`config.mk`:
```
export PLATFORM = asap7
export DESIGN_NAME = jk_bank_scheduler
export DESIGN_NICKNAME = d
export VERILOG_FILES = /design/src/rtl/jk_ctrl_pkg.sv /design/src/rtl/rr_arbiter.sv /design/src/rtl/jk_bank_scheduler.sv
export SDC_FILE = /design/constraint.sdc
export NUM_CORES = 1
export LEC_CHECK = 0
export BUFFER_PORTS_ARGS = -buffer_cell BUFx4_ASAP7_75t_R
export CAP_MARGIN = 10
export CORE_UTILIZATION = 40
export CORNER = WC
export CTS_CLUSTER_DIAMETER = 5
export CTS_CLUSTER_SIZE = 12
export DETAILED_ROUTE_END_ITERATION = 12
export GPL_ROUTABILITY_DRIVEN = 1
export PLACE_DENSITY_LB_ADDON = 0.05
export SLEW_MARGIN = 20
export SYNTH_ARGS = -nofsm -noshare
export SYNTH_HDL_FRONTEND = slang
export SYNTH_HIERARCHICAL = 1
export SYNTH_MINIMUM_KEEP_SIZE = 0
export SYNTH_SLANG_ARGS = --single-unit
```
`constraint.sdc`:
```
# times in ps, capacitances in fF
create_clock -name C -period 960 [get_ports C]
set_clock_uncertainty 20 [all_clocks]
set_input_delay 144 -clock C [delete_from_list [all_inputs] [get_ports C]]
set_output_delay 144 -clock C [all_outputs]
set_load 5 [all_outputs]
```
`src/rtl/jk_ctrl_pkg.sv`:
```
// Shared encodings and defaults for the JK bank scheduler.
package jk_ctrl_pkg;

    localparam int DEF_N_REQ     = 3;
    localparam int DEF_WIDTH     = 4;
    localparam int DEF_MAX_RETRY = 2;

    typedef enum logic [1:0] {
        OP_HOLD = 2'b00,
        OP_SET  = 2'b01,
        OP_RST  = 2'b10,
        OP_TGL  = 2'b11
    } jk_op_e;

    typedef enum logic [1:0] {
        ST_IDLE  = 2'b00,
        ST_DRIVE = 2'b01,
        ST_CHECK = 2'b10
    } jk_state_e;

    // Per-bit {J,K} pattern for an op; applied only to masked bits.
    function automatic logic [1:0] jk_drive(input jk_op_e op_in);
        logic [1:0] jk;
        case (op_in)
            OP_SET:  jk = 2'b10;
            OP_RST:  jk = 2'b01;
            OP_TGL:  jk = 2'b11;
            default: jk = 2'b00;
        endcase
        return jk;
    endfunction

endpackage

```
`src/rtl/rr_arbiter.sv`:
```
// Round-robin picker: first requester at or above ptr, else lowest below it.
module rr_arbiter #(
    parameter int N_REQ = 3,
    parameter int PTR_W = 2
) (
    input  logic [N_REQ-1:0] req_i,
    input  logic [PTR_W-1:0] ptr_i,
    output logic [N_REQ-1:0] gnt_o
);

    logic found;

    // Two ordered scans give the wrap-around priority starting at ptr.
    always_comb begin
        gnt_o = '0;
        found = 1'b0;
        for (int i = 0; i < N_REQ; i++) begin
            if (!found && req_i[i] && (i >= int'(ptr_i))) begin
                gnt_o[i] = 1'b1;
                found    = 1'b1;
            end
        end
        for (int i = 0; i < N_REQ; i++) begin
            if (!found && req_i[i] && (i < int'(ptr_i))) begin
                gnt_o[i] = 1'b1;
                found    = 1'b1;
            end
        end
    end

endmodule

```
`src/rtl/jk_bank_scheduler.sv`:
```
// Arbitrates requesters onto a shared JK bank, drives J/K for one cycle,
// then verifies the bank feedback and retries failed set/reset ops.
module jk_bank_scheduler
    import jk_ctrl_pkg::*;
#(
    parameter int N_REQ     = DEF_N_REQ,
    parameter int WIDTH     = DEF_WIDTH,
    parameter int MAX_RETRY = DEF_MAX_RETRY
) (
    input  logic                   C,
    input  logic                   RESETn,
    input  logic [N_REQ-1:0]       req,
    input  logic [2*N_REQ-1:0]     op,
    input  logic [WIDTH*N_REQ-1:0] mask,
    input  logic [WIDTH-1:0]       Q,
    output logic [WIDTH-1:0]       J,
    output logic [WIDTH-1:0]       K,
    output logic [N_REQ-1:0]       gnt,
    output logic [N_REQ-1:0]       done,
    output logic                   err
);

    localparam int PW = (N_REQ > 1) ? $clog2(N_REQ) : 1;
    localparam int RW = (MAX_RETRY > 0) ? $clog2(MAX_RETRY + 1) : 1;

    jk_state_e         state_q;
    logic [PW-1:0]     ptr_q, win_idx_q, win_idx, ptr_next;
    logic [N_REQ-1:0]  gnt_q, win;
    jk_op_e            op_q, op_sel;
    logic [WIDTH-1:0]  mask_q, mask_sel, expect_q, expect_sel;
    logic [WIDTH-1:0]  j_q, k_q, j_sel, k_sel, j_retry, k_retry;
    logic [RW-1:0]     retry_q;
    logic [1:0]        drv_sel, drv_retry;
    logic              match, can_retry, finish;

    rr_arbiter #(
        .N_REQ (N_REQ),
        .PTR_W (PW)
    ) u_arb (
        .req_i (req),
        .ptr_i (ptr_q),
        .gnt_o (win)
    );

    // Pull the winner's index, op and mask out of the flat request buses.
    always_comb begin
        win_idx  = '0;
        op_sel   = OP_HOLD;
        mask_sel = '0;
        for (int i = 0; i < N_REQ; i++) begin
            if (win[i]) begin
                win_idx  = PW'(i);
                op_sel   = jk_op_e'(op[2*i +: 2]);
                mask_sel = mask[WIDTH*i +: WIDTH];
            end
        end
    end

    // Expected bank value and J/K patterns for a new grant and for a retry.
    always_comb begin
        expect_sel = Q;
        case (op_sel)
            OP_SET:  expect_sel = Q | mask_sel;
            OP_RST:  expect_sel = Q & ~mask_sel;
            OP_TGL:  expect_sel = Q ^ mask_sel;
            default: expect_sel = Q;
        endcase
        drv_sel   = jk_drive(op_sel);
        j_sel     = {WIDTH{drv_sel[1]}} & mask_sel;
        k_sel     = {WIDTH{drv_sel[0]}} & mask_sel;
        drv_retry = jk_drive(op_q);
        j_retry   = {WIDTH{drv_retry[1]}} & mask_q;
        k_retry   = {WIDTH{drv_retry[0]}} & mask_q;
    end

    assign match     = ((Q ^ expect_q) & mask_q) == '0;
    // Toggle is never retried: a second toggle would undo the first.
    assign can_retry = ((op_q == OP_SET) || (op_q == OP_RST)) && (retry_q < RW'(MAX_RETRY));
    assign finish    = (state_q == ST_CHECK) && (match || !can_retry);
    assign ptr_next  = (win_idx_q == PW'(N_REQ - 1)) ? '0 : win_idx_q + PW'(1);

    assign J    = j_q;
    assign K    = k_q;
    // The grant is visible in the arbitration cycle itself, then held registered.
    assign gnt  = ((state_q == ST_IDLE) && RESETn) ? win : gnt_q;
    assign done = finish ? gnt_q : '0;
    assign err  = finish && !match;

    // Transaction FSM: IDLE arbitrates, DRIVE pulses J/K, CHECK verifies or retries.
    always_ff @(posedge C or negedge RESETn) begin
        if (!RESETn) begin
            state_q   <= ST_IDLE;
            ptr_q     <= '0;
            win_idx_q <= '0;
            gnt_q     <= '0;
            op_q      <= OP_HOLD;
            mask_q    <= '0;
            expect_q  <= '0;
            retry_q   <= '0;
            j_q       <= '0;
            k_q       <= '0;
        end else begin
            case (state_q)
                ST_IDLE: begin
                    j_q <= '0;
                    k_q <= '0;
                    if (req != '0) begin
                        gnt_q     <= win;
                        win_idx_q <= win_idx;
                        op_q      <= op_sel;
                        mask_q    <= mask_sel;
                        expect_q  <= expect_sel;
                        retry_q   <= '0;
                        j_q       <= j_sel;
                        k_q       <= k_sel;
                        state_q   <= ST_DRIVE;
                    end
                end
                ST_DRIVE: begin
                    j_q     <= '0;
                    k_q     <= '0;
                    state_q <= ST_CHECK;
                end
                ST_CHECK: begin
                    if (match || !can_retry) begin
                        gnt_q   <= '0;
                        ptr_q   <= ptr_next;
                        state_q <= ST_IDLE;
                    end else begin
                        retry_q <= retry_q + RW'(1);
                        j_q     <= j_retry;
                        k_q     <= k_retry;
                        state_q <= ST_DRIVE;
                    end
                end
                default: begin
                    gnt_q   <= '0;
                    j_q     <= '0;
                    k_q     <= '0;
                    state_q <= ST_IDLE;
                end
            endcase
        end
    end

endmodule

```
# Word-level counts from Yosys, hierarchy flattened
# Cells that the tools add are included.
# totals
inputBits	27
reg_bits	29
out_inout_bits	15
# classes
order_cmp	7
mux	39
eq_ne	12
addsub	2
bitwise	11
reduce_logical	32
# op_table
cell	n
$mux W4	7
$and A4 B4 Y4	6
$pmux W2 S3	3
$mux W2	8
$pmux W4 S2	2
$logic_and A1 B1 Y1	15
$eq A2 B2 Y1 const B	6
$mux W1	12
$mux W3	4
$pmux W4 S3	1
$pmux W3 S3	1
$xor A4 B4 Y4	2
$logic_not A1 Y1	7
$eq A2 B1 Y1 const B	3
$reduce_and A3 Y1	2
$add A2 B1 Y2 const B	2
$ge A1 B2 Y1 const A	2
$logic_not A4 Y1	1
$lt A1 B2 Y1 const A	2
$ne A2 B1 Y1 const B	2
$not A4 Y4	1
$or A4 B4 Y4	1
$pmux W2 S2	1
$reduce_and A2 Y1	2
other kinds (9)	10

# Longest topological paths before layout
# Gate-level depths: netlist of run 1.
# depth
depth_word	29
mapped_depth	12
depth_no_buf	9

# Hierarchy
# The synthesis of run 1 kept the hierarchy.
# by_module_without_submodules
mod	area_per_inst_um2	instances	cells_per_inst	seq_area_each_um2
jk_bank_scheduler	27.265	1	196	10.993
rr_arbiter	1.166	1	12	0.000

# Least setup slack after synthesis of run 1
# Ideal clock, no wire load.
# synth_path
path_type	input to output
startpoint	input Q[1]
endpoint	output done[0]
stages	6
n_path_buf	2
t_required_ps	796.0
arrival_time_ps	386.2
setup_slack_ps	409.8
path_cell_list	XNOR2x2 -> AOI22x1 -> AO21x1 -> BUFx6f -> BUFx6f -> AND3x1
# synth_between
elab_chain_cells	6
# synth_rtl
element	line_no	rtl
from (decl)	jk_bank_scheduler.sv:15	input logic [WIDTH-1:0] Q,
$xor A4 B4 Y4	jk_bank_scheduler.sv:76	assign match = ((Q ^ expect_q) & mask_q) == '0;
$and A4 B4 Y4	jk_bank_scheduler.sv:76	
$logic_not A4 Y1	jk_bank_scheduler.sv:76	
$logic_or A1 B1 Y1	jk_bank_scheduler.sv:79	assign finish = (state_q == ST_CHECK) && (match || !can_retry);
$logic_and A1 B1 Y1	jk_bank_scheduler.sv:79	
$mux W3	jk_bank_scheduler.sv:86	assign done = finish ? gnt_q : '0;
to (decl)	jk_bank_scheduler.sv:19	output logic [N_REQ-1:0] done,
# Every way passes these cells.

# Final worst setup path of run 1
# layout_path
startpoint	register op_q[1]
endpoint	output err
# layout_between
elab_chain_cells	7
word_cells_on_any_way	8
# layout_rtl
element	line_no	rtl
from (decl)	jk_bank_scheduler.sv:29	jk_op_e op_q, op_sel;
from (signal assigned)	jk_bank_scheduler.sv:110	op_q <= op_sel;
$eq A2 B1 Y1 or $eq A2 B2 Y1 (tied branches)	jk_bank_scheduler.sv:78	assign can_retry = ((op_q == OP_SET) || (op_q == OP_RST)) && (retry_q < RW'(MAX_RETRY));
$logic_or A1 B1 Y1 *	jk_bank_scheduler.sv:78	
$logic_and A1 B1 Y1 *	jk_bank_scheduler.sv:78	
$logic_not A1 Y1 *	jk_bank_scheduler.sv:79	
$logic_or A1 B1 Y1 *	jk_bank_scheduler.sv:79	
$logic_and A1 B1 Y1 *	jk_bank_scheduler.sv:79	
$logic_and A1 B1 Y1 *	jk_bank_scheduler.sv:87	assign err = finish && !match;
to (decl)	jk_bank_scheduler.sv:20	output logic err
# Mark *: on every way between the ends. The rest lies on a longest branch, timed or not.

==> flow_summary.yaml, run 1 <==
cts:
  cts_hold_repair.buffers: 0
  cts_repair_resize_count: 0
  cts.clk_slew.worst_paths_ps: 45
  ctsRootBufferMaster: "BUFx2_ASAP7_75t_R"
  post-cts-setup-buffers: 0
  h-tree-depth: 2
  tritoncts.num_buffers: 5
  cts_buffer_depth: 2
  tritoncts: "built"
  clk_latency_ps: 75
  cts.sink_count: 29
die:
  die-width_um: 10.4
  pin_count: 42
  fp.dieH_um: 10.4
  num_rows: 30
  design.die.area_um2: 109
  initial_utilization: 0.419
  fp.coreArea_um2: 67.8
logic_synthesis:
  synth_commonest_cells: "31 x INVx1_ASAP7_75t_R, 29 x DFFASRHQNx1_ASAP7_75t_R, 28 x AO21x1_ASAP7_75t_R, 20 x AND3x1_ASAP7_75t_R, 8 x NOR2x1_ASAP7_75t_R"
  ys_types: 37
  synthesis.yosys.warnings: 33
  synth_seq_area_share: 0.387
  ys_seq_elements: 29
  yosys.cell_count.top_type: "INVx1_ASAP7_75t_R"
  syn_avg_cell_area_um2: 0.137
  netlist_area_before_placement_um2: 28.4
  largest_area_contributor_in_the_netlist: "DFFASRHQNx1_ASAP7_75t_R"
  ys_top_cells_by_area: "DFFASRHQNx1_ASAP7_75t_R 39%, AO21x1_ASAP7_75t_R 8.6%, AND3x1_ASAP7_75t_R 6.2%, INVx1_ASAP7_75t_R 4.8%, BUFx6f_ASAP7_75t_R 3.6%"
  dominantRegCellSynth: "DFFASRHQNx1_ASAP7_75t_R"
  synth_async_sr_flop_share: 1.00
  yosys_top_cell_area_share: 0.387
  synth_cells: 208
critical_path:
  worstPathCellList: "XOR2x2 -> NAND2x1 -> AO21x1 -> NAND2x1 -> AOI21x1 -> BUFx4"
  crit_path_start_kind: "flop"
  crit_arrival_ps: 492
  worst-endpoint-required_ps: 796
  crit_end_category: "output pin"
  worst_path_class_setup: "reg2out"
  critPathMostFrequentCell: "NAND2x1_ASAP7_75t_R"
  critical_path_peak_fanout: 11
  critical-path-slowest-cell: "DFFASRHQNx1_ASAP7_75t_R"
  max_stage_delay_on_crit_path_ps: 129
timing:
  postLayoutSetupSlackWorst_ps: 304
  final.setup.tns_ps: 0
  max_clock_freq_mhz: 1520
  rsz_0062_raised_after_global_routing: "no"
  final-max-slew-violation-count: 0
  period_share: 0.683
  min_period_ps: 656
  worst_slew_pin_slew_ps: 242
  finalHoldViolations: 0
  final_number_of_setup_violating_endpoints: 0
  slew-limit-headroom: 0.245
  hold_slack_ps: 56.7
place:
  portBuffers: 41
  placement.setup.worst_slack_ps: 330
  hpwl_um: 451
  cell_count_after_placement: 325
  place_congestion: 0.522
run_status:
  outcome: "completed"
pwr:
  total_leakage_power_nw: 362
  power.ir.vdd_worst_mv: 0.992
  powerDensity_nw_per_um2: 5200
global_routing:
  grt_usage: 0.0716
  overflow: 0
  grt_start_max_net_pins: 31
  number_of_global_route_vias_before_repair: 2023
  global_route_wire_length_before_repair_um: 997
layout:
  syn_to_final_growth_pct: 23.4
  total_inserted_antenna_cells: 0
  layout-drive-gt1-share: 0.324
  final_net_count: 301
  post_layout_nonfiller_instances: 335
flow_run:
  drv_cap: 0
routing:
  postRouteAntennaNets: 0
  viasPerCell: 6.49
  vias: 2174
  drt_first_pass_iters: 3
  drt-initial-drc-count: 57
  finalWirelength_um: 620
  avgRoutedWirePerCell_um: 1.85
  drc: 0
hold_path:
  hold_path.class: "in2async"
-- cells by family (layout without fill, tap and decap cells) --
| family | Yosys count | after routing | share of synthesized area |
|---|---|---|---|
| simple gates | 54 | 54 | 0.177 |
| compound gates | 71 | 71 | 0.288 |
| buf+inv | 48 | 87 | 0.118 |
| flops | 29 | 29 | 0.387 |
| xor+xnor | 5 | 5 | 0.0282 |
| other cells | 1 | 29 | 0.00154 |
-- power by group --
group / switching [mW] / internal (mW)
registers: 0.00882 / 0.0423
clock network: 0.00987 / 0.0130
logic: 0.0606 / 0.0474
-- critical path: cells and delay by family, from the launching register on --
| family | cells | cell delay, ps |
|---|---|---|
| compound gates | 2 | 76 |
| xor+xnor | 1 | 68 |
| buf+inv | 1 | 57 |
| flops | 1 | 129 |
| simple gates | 2 | 88 |
-- final timing paths --
path,slack [ps],cells past startpoint,to,start
hold / removal,57,1,expect_q[3],RESETn
setup / recovery,304,6,err,op_q[1]
max in group asynchronous,820,1,mask_q[3],RESETn
setup reg to reg,414,10,expect_q[1],ptr_q[0]
hold reg to reg,64,1,retry_q[1],retry_q[1]
min in group C,64,1,retry_q[1],retry_q[1]
-- layout make-up --
type / instances / area (um2)
timing repair buffer: 45 / 4.51
tie: 29 / 1.27
fill: 400 / 32.7
tap: 60 / 1.75
sequential: 29 / 11.0
inverter: 34 / 1.62
multi-input combinational: 130 / 14.0
clock buffer: 8 / 0.919
-- placed cells by master (no fill, tap or decap), types with 7 or more instances in the layout --
master / synthesis / layout
AND3x1_ASAP7_75t_R: 20 / 20
BUFx2_ASAP7_75t_R: 4 / 7
NAND2x1_ASAP7_75t_R: 7 / 7
INVx1_ASAP7_75t_R: 31 / 31
TIEHIx1_ASAP7_75t_R: 1 / 29
DFFASRHQNx1_ASAP7_75t_R: 29 / 29
AO21x1_ASAP7_75t_R: 28 / 28
NOR2x1_ASAP7_75t_R: 8 / 8
BUFx4_ASAP7_75t_R: 0 / 41
-- through the flow --
stage / utilization / power [mW] / area, um2
after floorplan: - / 0.151 / 29.7
after global placement: 0.501 / 0.160 / 34.0
after detailed placement: 0.501 / 0.160 / 34.0
after CTS: 0.515 / 0.183 / 34.9
after global routing: 0.517 / 0.190 / 35.1
final: 0.517 / 0.182 / 35.1
-- routing by layer --
metal  wire, um  vias up  part of all wire  global-route usage
M7            0        -                 0                   0
M6            0        0                 0                   0
M5           19        0             0.031              0.0215
M4           51       21             0.082              0.0225
M3          289      112              0.47               0.135
M2          260     1210              0.42               0.172
M1            -      831                 -                   -
-- flip-flops by register name, indices dropped and copies added (netlist names) --
name	flops
J	4
K	4
expect_q	4
mask_q	4
gnt_q	3
op_q	2
ptr_q	2
retry_q	2
state_q	2
win_idx_q	2
Note: power is estimated with default switching activity, not from simulation.
==> run 2, diff against run 1 <==
==> constraint.sdc (replaced) <==
# times in ps, capacitances in fF
create_clock -name C -period 670 [get_ports C]
set_clock_uncertainty 20 [all_clocks]
set_input_delay 100.5 -clock C [delete_from_list [all_inputs] [get_ports C]]
set_output_delay 100.5 -clock C [all_outputs]
set_load 5 [all_outputs]
==> run 2 against run 1 <==
Clock power is 44% higher. Clock-buffer cell count stayed put. First-iteration DRC count is 8.8% higher.
==> flow_summary.yaml, run 2 (synthesis results as in run 1) <==
layout:
  fill_cells: 388
  layout-drive-gt1-share: 0.324
  fin_area_um2: 35.1
  final_common_cell: "BUFx4_ASAP7_75t_R"
  post_layout_nonfiller_instances: 335
  syn_to_final_growth_pct: 23.3
  final_net_count: 301
  sequential_cell_area_um2: 11.0
  most-common-layout-cells: "41 x BUFx4_ASAP7_75t_R, 31 x INVx1_ASAP7_75t_R, 29 x DFFASRHQNx1_ASAP7_75t_R, 29 x TIEHIx1_ASAP7_75t_R, 28 x AO21x1_ASAP7_75t_R"
  total_inserted_antenna_cells: 0
  multi_input_comb_area_um2: 14.0
  final_core_occ: 0.517
timing:
  max_clock_freq_mhz: 1630
  finalHoldViolations: 0
  slew-limit-headroom: 0.474
  hold_slack_ps: 17.1
  min_period_ps: 612
  final-max-slew-violation-count: 0
  postLayoutSetupSlackWorst_ps: 58.0
  period_share: 0.914
  final.setup.tns_ps: 0
  worst_slew_pin_slew_ps: 168
  rsz_0062_raised_after_global_routing: "no"
  final_number_of_setup_violating_endpoints: 0
critical_path:
  critical_path_peak_fanout: 6
  startpoint: "ptr_q[0]"
  worst-endpoint-required_ps: 550
  crit_end: "gnt[1]"
  crit_arrival_ps: 492
  timing.rr.start: "ptr_q[0]"
  crit-reg2reg-capture: "expect_q[2]"
  crit_path_start_kind: "flop"
  worst_path_class_setup: "reg2out"
  regToRegSetupSlack_ps: 120
  reg2reg_depth: 9
  crit_end_category: "output pin"
cts:
  ctsRootBufferMaster: "BUFx2_ASAP7_75t_R"
  cts_repair_resize_count: 0
  h-tree-depth: 2
  clk_latency_ps: 75
  cts_buffer_depth: 2
  cts_hold_repair.buffers: 0
  tritoncts: "built"
  tritoncts.num_buffers: 5
  post-cts-setup-buffers: 0
  cts.sink_count: 29
  cts.clk_slew.worst_paths_ps: 46
flow_run:
  drv_cap: 0
pwr:
  p_sw_frac: 0.436
  clockPowerShare: 0.126
  total_switching_power_mw: 0.114
  p_int_mw: 0.147
  fin_total_pwr_mw: 0.262
  total_leakage_power_nw: 361
  power.combinational.fraction: 0.593
  power.ir.vdd_worst_mv: 1.60
  powerDensity_nw_per_um2: 7460
  power.sequential.fraction: 0.281
place:
  hpwl_um: 471
  dpl-instance-area_um2: 34.1
  place_congestion: 0.543
  portBuffers: 41
  placement.setup.worst_slack_ps: 120
  cell_count_after_placement: 327
global_routing:
  number_of_global_route_vias_before_repair: 1994
  grt_start_max_net_pins: 31
  global_route_wire_length_before_repair_um: 998
  grt_usage: 0.0726
  overflow: 0
run_status:
  outcome: "completed"
die:
  initial_utilization: 0.419
  pin_count: 42
  num_rows: 30
  fp.coreArea_um2: 67.8
  fp.dieH_um: 10.4
  design.die.area_um2: 109
  die-width_um: 10.4
routing:
  vias: 2230
  avgRoutedWirePerCell_um: 1.90
  finalWirelength_um: 636
  drt-initial-drc-count: 62
  viasPerCell: 6.66
  postRouteAntennaNets: 0
  drt_first_pass_iters: 3
  drc: 0
hold_path:
  hold_path.class: "in2async"
run 2: cell count changes in the layout (fill, tap and decap cells not counted):
cell / before / now
BUFx2_ASAP7_75t_R: 7 / 8
BUFx3_ASAP7_75t_R: 2 / 1
run 2: critical path, stage by stage, from the launching register on:
cell and delay [ps]:
DFFASRHQNx1_ASAP7_75t_R 93, INVx1_ASAP7_75t_R 35, INVx2_ASAP7_75t_R 23, AO21x1_ASAP7_75t_R 36, AOI221x1_ASAP7_75t_R 82, BUFx2_ASAP7_75t_R 71
AO21x1_ASAP7_75t_R 31, BUFx4_ASAP7_75t_R 43
run 2: cell type report:
type                    count  share of cell area
inverters                  34              0.0462
clock buffers               8              0.0262
multi-input cells         130               0.400
tie cells                  29              0.0362
repair buffers             45               0.128
well taps                  60              0.0499
flip-flops and latches     29               0.314
run 2: power groups by stage:
stage          clock network (mW)  registers, mW  logic, mW
3_3_place_gp                    0         0.0745      0.155
4_1_cts                    0.0332         0.0737      0.156
2_1_floorplan                   0         0.0713      0.145
3_5_place_dp                    0         0.0747      0.155
5_1_grt                    0.0345         0.0748      0.164
6_report                   0.0329         0.0736      0.155
run 2: how the worst min path moves through the flow:
stage	endpoint	slack (ps)	depth (start not counted)
final	mask_q[1]	17	1
after global routing	expect_q[1]	15	1
after CTS	expect_q[1]	18	1
after detailed placement	retry_q[1]	65	1
after global placement	retry_q[1]	64	1
after floorplan	J[0]	52	0
run 2: metal layers:
layer / part of all wire / wire, um / global-route usage / up-vias
M7: 0 / 0 / 0 / -
M3: 0.47 / 298 / 0.134 / 120
M4: 0.077 / 49 / 0.0222 / 27
M1: - / - / - / 831
M6: 0 / 0 / 0 / 0
M2: 0.42 / 265 / 0.176 / 1252
M5: 0.035 / 22 / 0.0231 / 0
==> run 3, diff against run 2 <==
--- a/config.mk
+++ b/config.mk
@@ -13,7 +13,7 @@
 export CTS_CLUSTER_SIZE = 12
 export DETAILED_ROUTE_END_ITERATION = 12
 export GPL_ROUTABILITY_DRIVEN = 1
-export PLACE_DENSITY_LB_ADDON = 0.05
+export PLACE_DENSITY = 0.7
 export SLEW_MARGIN = 20
 export SYNTH_ARGS = -nofsm -noshare
 export SYNTH_HDL_FRONTEND = slang
==> run 3 against run 2 <==
Critical path depth down 1. Sequential share of layout area down 0.14 points. Routed wire length down 3.8%. Worst setup slack better by 18 ps. Maximum frequency up 3.1%. Non-clock buffer count up 2. Final cell count up 0.60%. Global-route usage down 0.21 points. Clock power down 6.4%. Flip-flop and latch count unchanged. First-iteration DRC count down 31%. Hold slack worse by 4.2 ps. Critical path type unchanged. Largest cell class unchanged. Highest routed layer unchanged.
==> flow_summary.yaml, run 3 (synthesis results as in run 1) <==
global_routing:
  overflow: 0
  global_route_wire_length_before_repair_um: 997
  grt_usage: 0.0705
  number_of_global_route_vias_before_repair: 2040
  grt_start_max_net_pins: 31
flow_run:
  drv_cap: 0
critical_path:
  max_stage_delay_on_crit_path_ps: 136
  crit_end_category: "output pin"
  path_delay_family: "flip-flops"
  critPathMostFrequentCell: "NAND2x1_ASAP7_75t_R"
  crit_arrival_ps: 473
  worstPathCellList: "XOR2x2 -> NAND2x1 -> AO21x1 -> NAND2x1 -> AOI21x1 -> BUFx4"
  crit_path_start_kind: "flop"
  crit-reg2reg-capture: "J[2]"
  regToRegSetupSlack_ps: 102
  reg2reg_depth: 9
  timing.rr.start: "ptr_q[0]"
  worst_path_class_setup: "reg2out"
  critical_path_buf_inv_count: 1
  worst-endpoint-required_ps: 550
  critical-path-slowest-cell: "DFFASRHQNx1_ASAP7_75t_R"
  critical_path_peak_fanout: 9
cts:
  cts_repair_resize_count: 0
  ctsRootBufferMaster: "BUFx2_ASAP7_75t_R"
  h-tree-depth: 2
  tritoncts.num_buffers: 5
  cts_buffer_depth: 2
  cts_hold_repair.buffers: 0
  tritoncts: "built"
  post-cts-setup-buffers: 0
  clk_latency_ps: 77
  cts.clk_slew.worst_paths_ps: 49
  cts.sink_count: 29
routing:
  drt_first_pass_iters: 3
  finalWirelength_um: 612
  vias: 2237
  viasPerCell: 6.64
  postRouteAntennaNets: 0
  avgRoutedWirePerCell_um: 1.82
  drt-initial-drc-count: 43
  drc: 0
layout:
  most-common-layout-cells: "41 x BUFx4_ASAP7_75t_R, 31 x INVx1_ASAP7_75t_R, 29 x DFFASRHQNx1_ASAP7_75t_R, 29 x TIEHIx1_ASAP7_75t_R, 28 x AO21x1_ASAP7_75t_R"
  final_common_cell: "BUFx4_ASAP7_75t_R"
  syn_to_final_growth_pct: 23.9
  final_net_count: 303
  total_inserted_antenna_cells: 0
  layout-drive-gt1-share: 0.329
  fill_cells: 394
run_status:
  outcome: "completed"
place:
  place_congestion: 0.564
  portBuffers: 41
  hpwl_um: 452
pwr:
  p_sw_frac: 0.439
  power.combinational.fraction: 0.602
  clockPowerShare: 0.117
  fin_total_pwr_mw: 0.262
  total_leakage_power_nw: 364
  total_switching_power_mw: 0.115
  power.sequential.fraction: 0.281
  p_int_mw: 0.147
  power.ir.vdd_worst_mv: 1.80
  powerDensity_nw_per_um2: 7450
timing:
  final-max-slew-violation-count: 0
  final.setup.tns_ps: 0
  slew-limit-headroom: 0.381
  final_number_of_setup_violating_endpoints: 0
  max_clock_freq_mhz: 1680
  worst_slew_pin_slew_ps: 198
  min_period_ps: 594
  finalHoldViolations: 0
  rsz_0062_raised_after_global_routing: "no"
  period_share: 0.886
die:
  num_rows: 30
  design.die.area_um2: 109
  fp.dieH_um: 10.4
  initial_utilization: 0.419
  pin_count: 42
  die-width_um: 10.4
  fp.coreArea_um2: 67.8
hold_path:
  hold_path.class: "in2async"
-- run 3: cell types whose count changed in the layout (fill, tap and decap cells not counted), sizes merged --
| cell | delta |
|---|---|
| BUF | +1 |
| INV | +1 |
-- run 3: power groups by stage --
stage | Sequential, mW | Clock (mW) | Combinational, mW
after floorplan | 0.0713 | 0 | 0.145
after global placement | 0.0746 | 0 | 0.154
after detailed placement | 0.0749 | 0 | 0.155
after CTS | 0.0737 | 0.0314 | 0.155
after global routing | 0.0750 | 0.0326 | 0.165
final | 0.0737 | 0.0308 | 0.158
-- run 3: worst max-delay path by stage --
stage,end,slack [ps],from,cells past startpoint
after floorplan,expect_q[0],172,ptr_q[0],12
after global placement,J[2],116,req[0],8
after detailed placement,J[2],111,req[0],8
after CTS,err,77,op_q[1],6
after global routing,err,54,op_q[1],6
final,err,76,op_q[1],6
-- run 3: through the flow --
stage | hold WS [ps] | utilization | std cells | setup slack (ps) | instance area [um2]
after CTS | 15.2 | 0.516 | 335 | 77.4 | 35.0
after detailed placement | 66.7 | 0.503 | 327 | 111 | 34.1
final | 13.0 | 0.520 | 337 | 76.2 | 35.2
after global placement | 65.1 | 0.503 | 327 | 116 | 34.1
after global routing | 13.0 | 0.520 | 337 | 53.5 | 35.2
after floorplan | 52.3 | - | 236 | 172 | 29.7
-- run 3: layout make-up --
type | instances | area, um2 | share of cell area
flip-flops and latches | 29 | 11.0 | 0.312
tie cells | 29 | 1.27 | 0.0360
inverters | 34 | 1.62 | 0.0459
multi-input cells | 130 | 14.0 | 0.398
repair buffers | 47 | 4.71 | 0.134
clock inverters | 1 | 0.0875 | 0.00248
well taps | 60 | 1.75 | 0.0497
clock buffers | 7 | 0.773 | 0.0219
-- run 3: per-layer routing --
metal | vias up | track usage | routed length [um]
M1 | 835 | - | -
M2 | 1240 | 0.175 | 253
M3 | 142 | 0.130 | 283
M4 | 20 | 0.0207 | 58
M5 | 0 | 0.0196 | 16
M6 | 0 | 0 | 0
M7 | - | 0 | 0
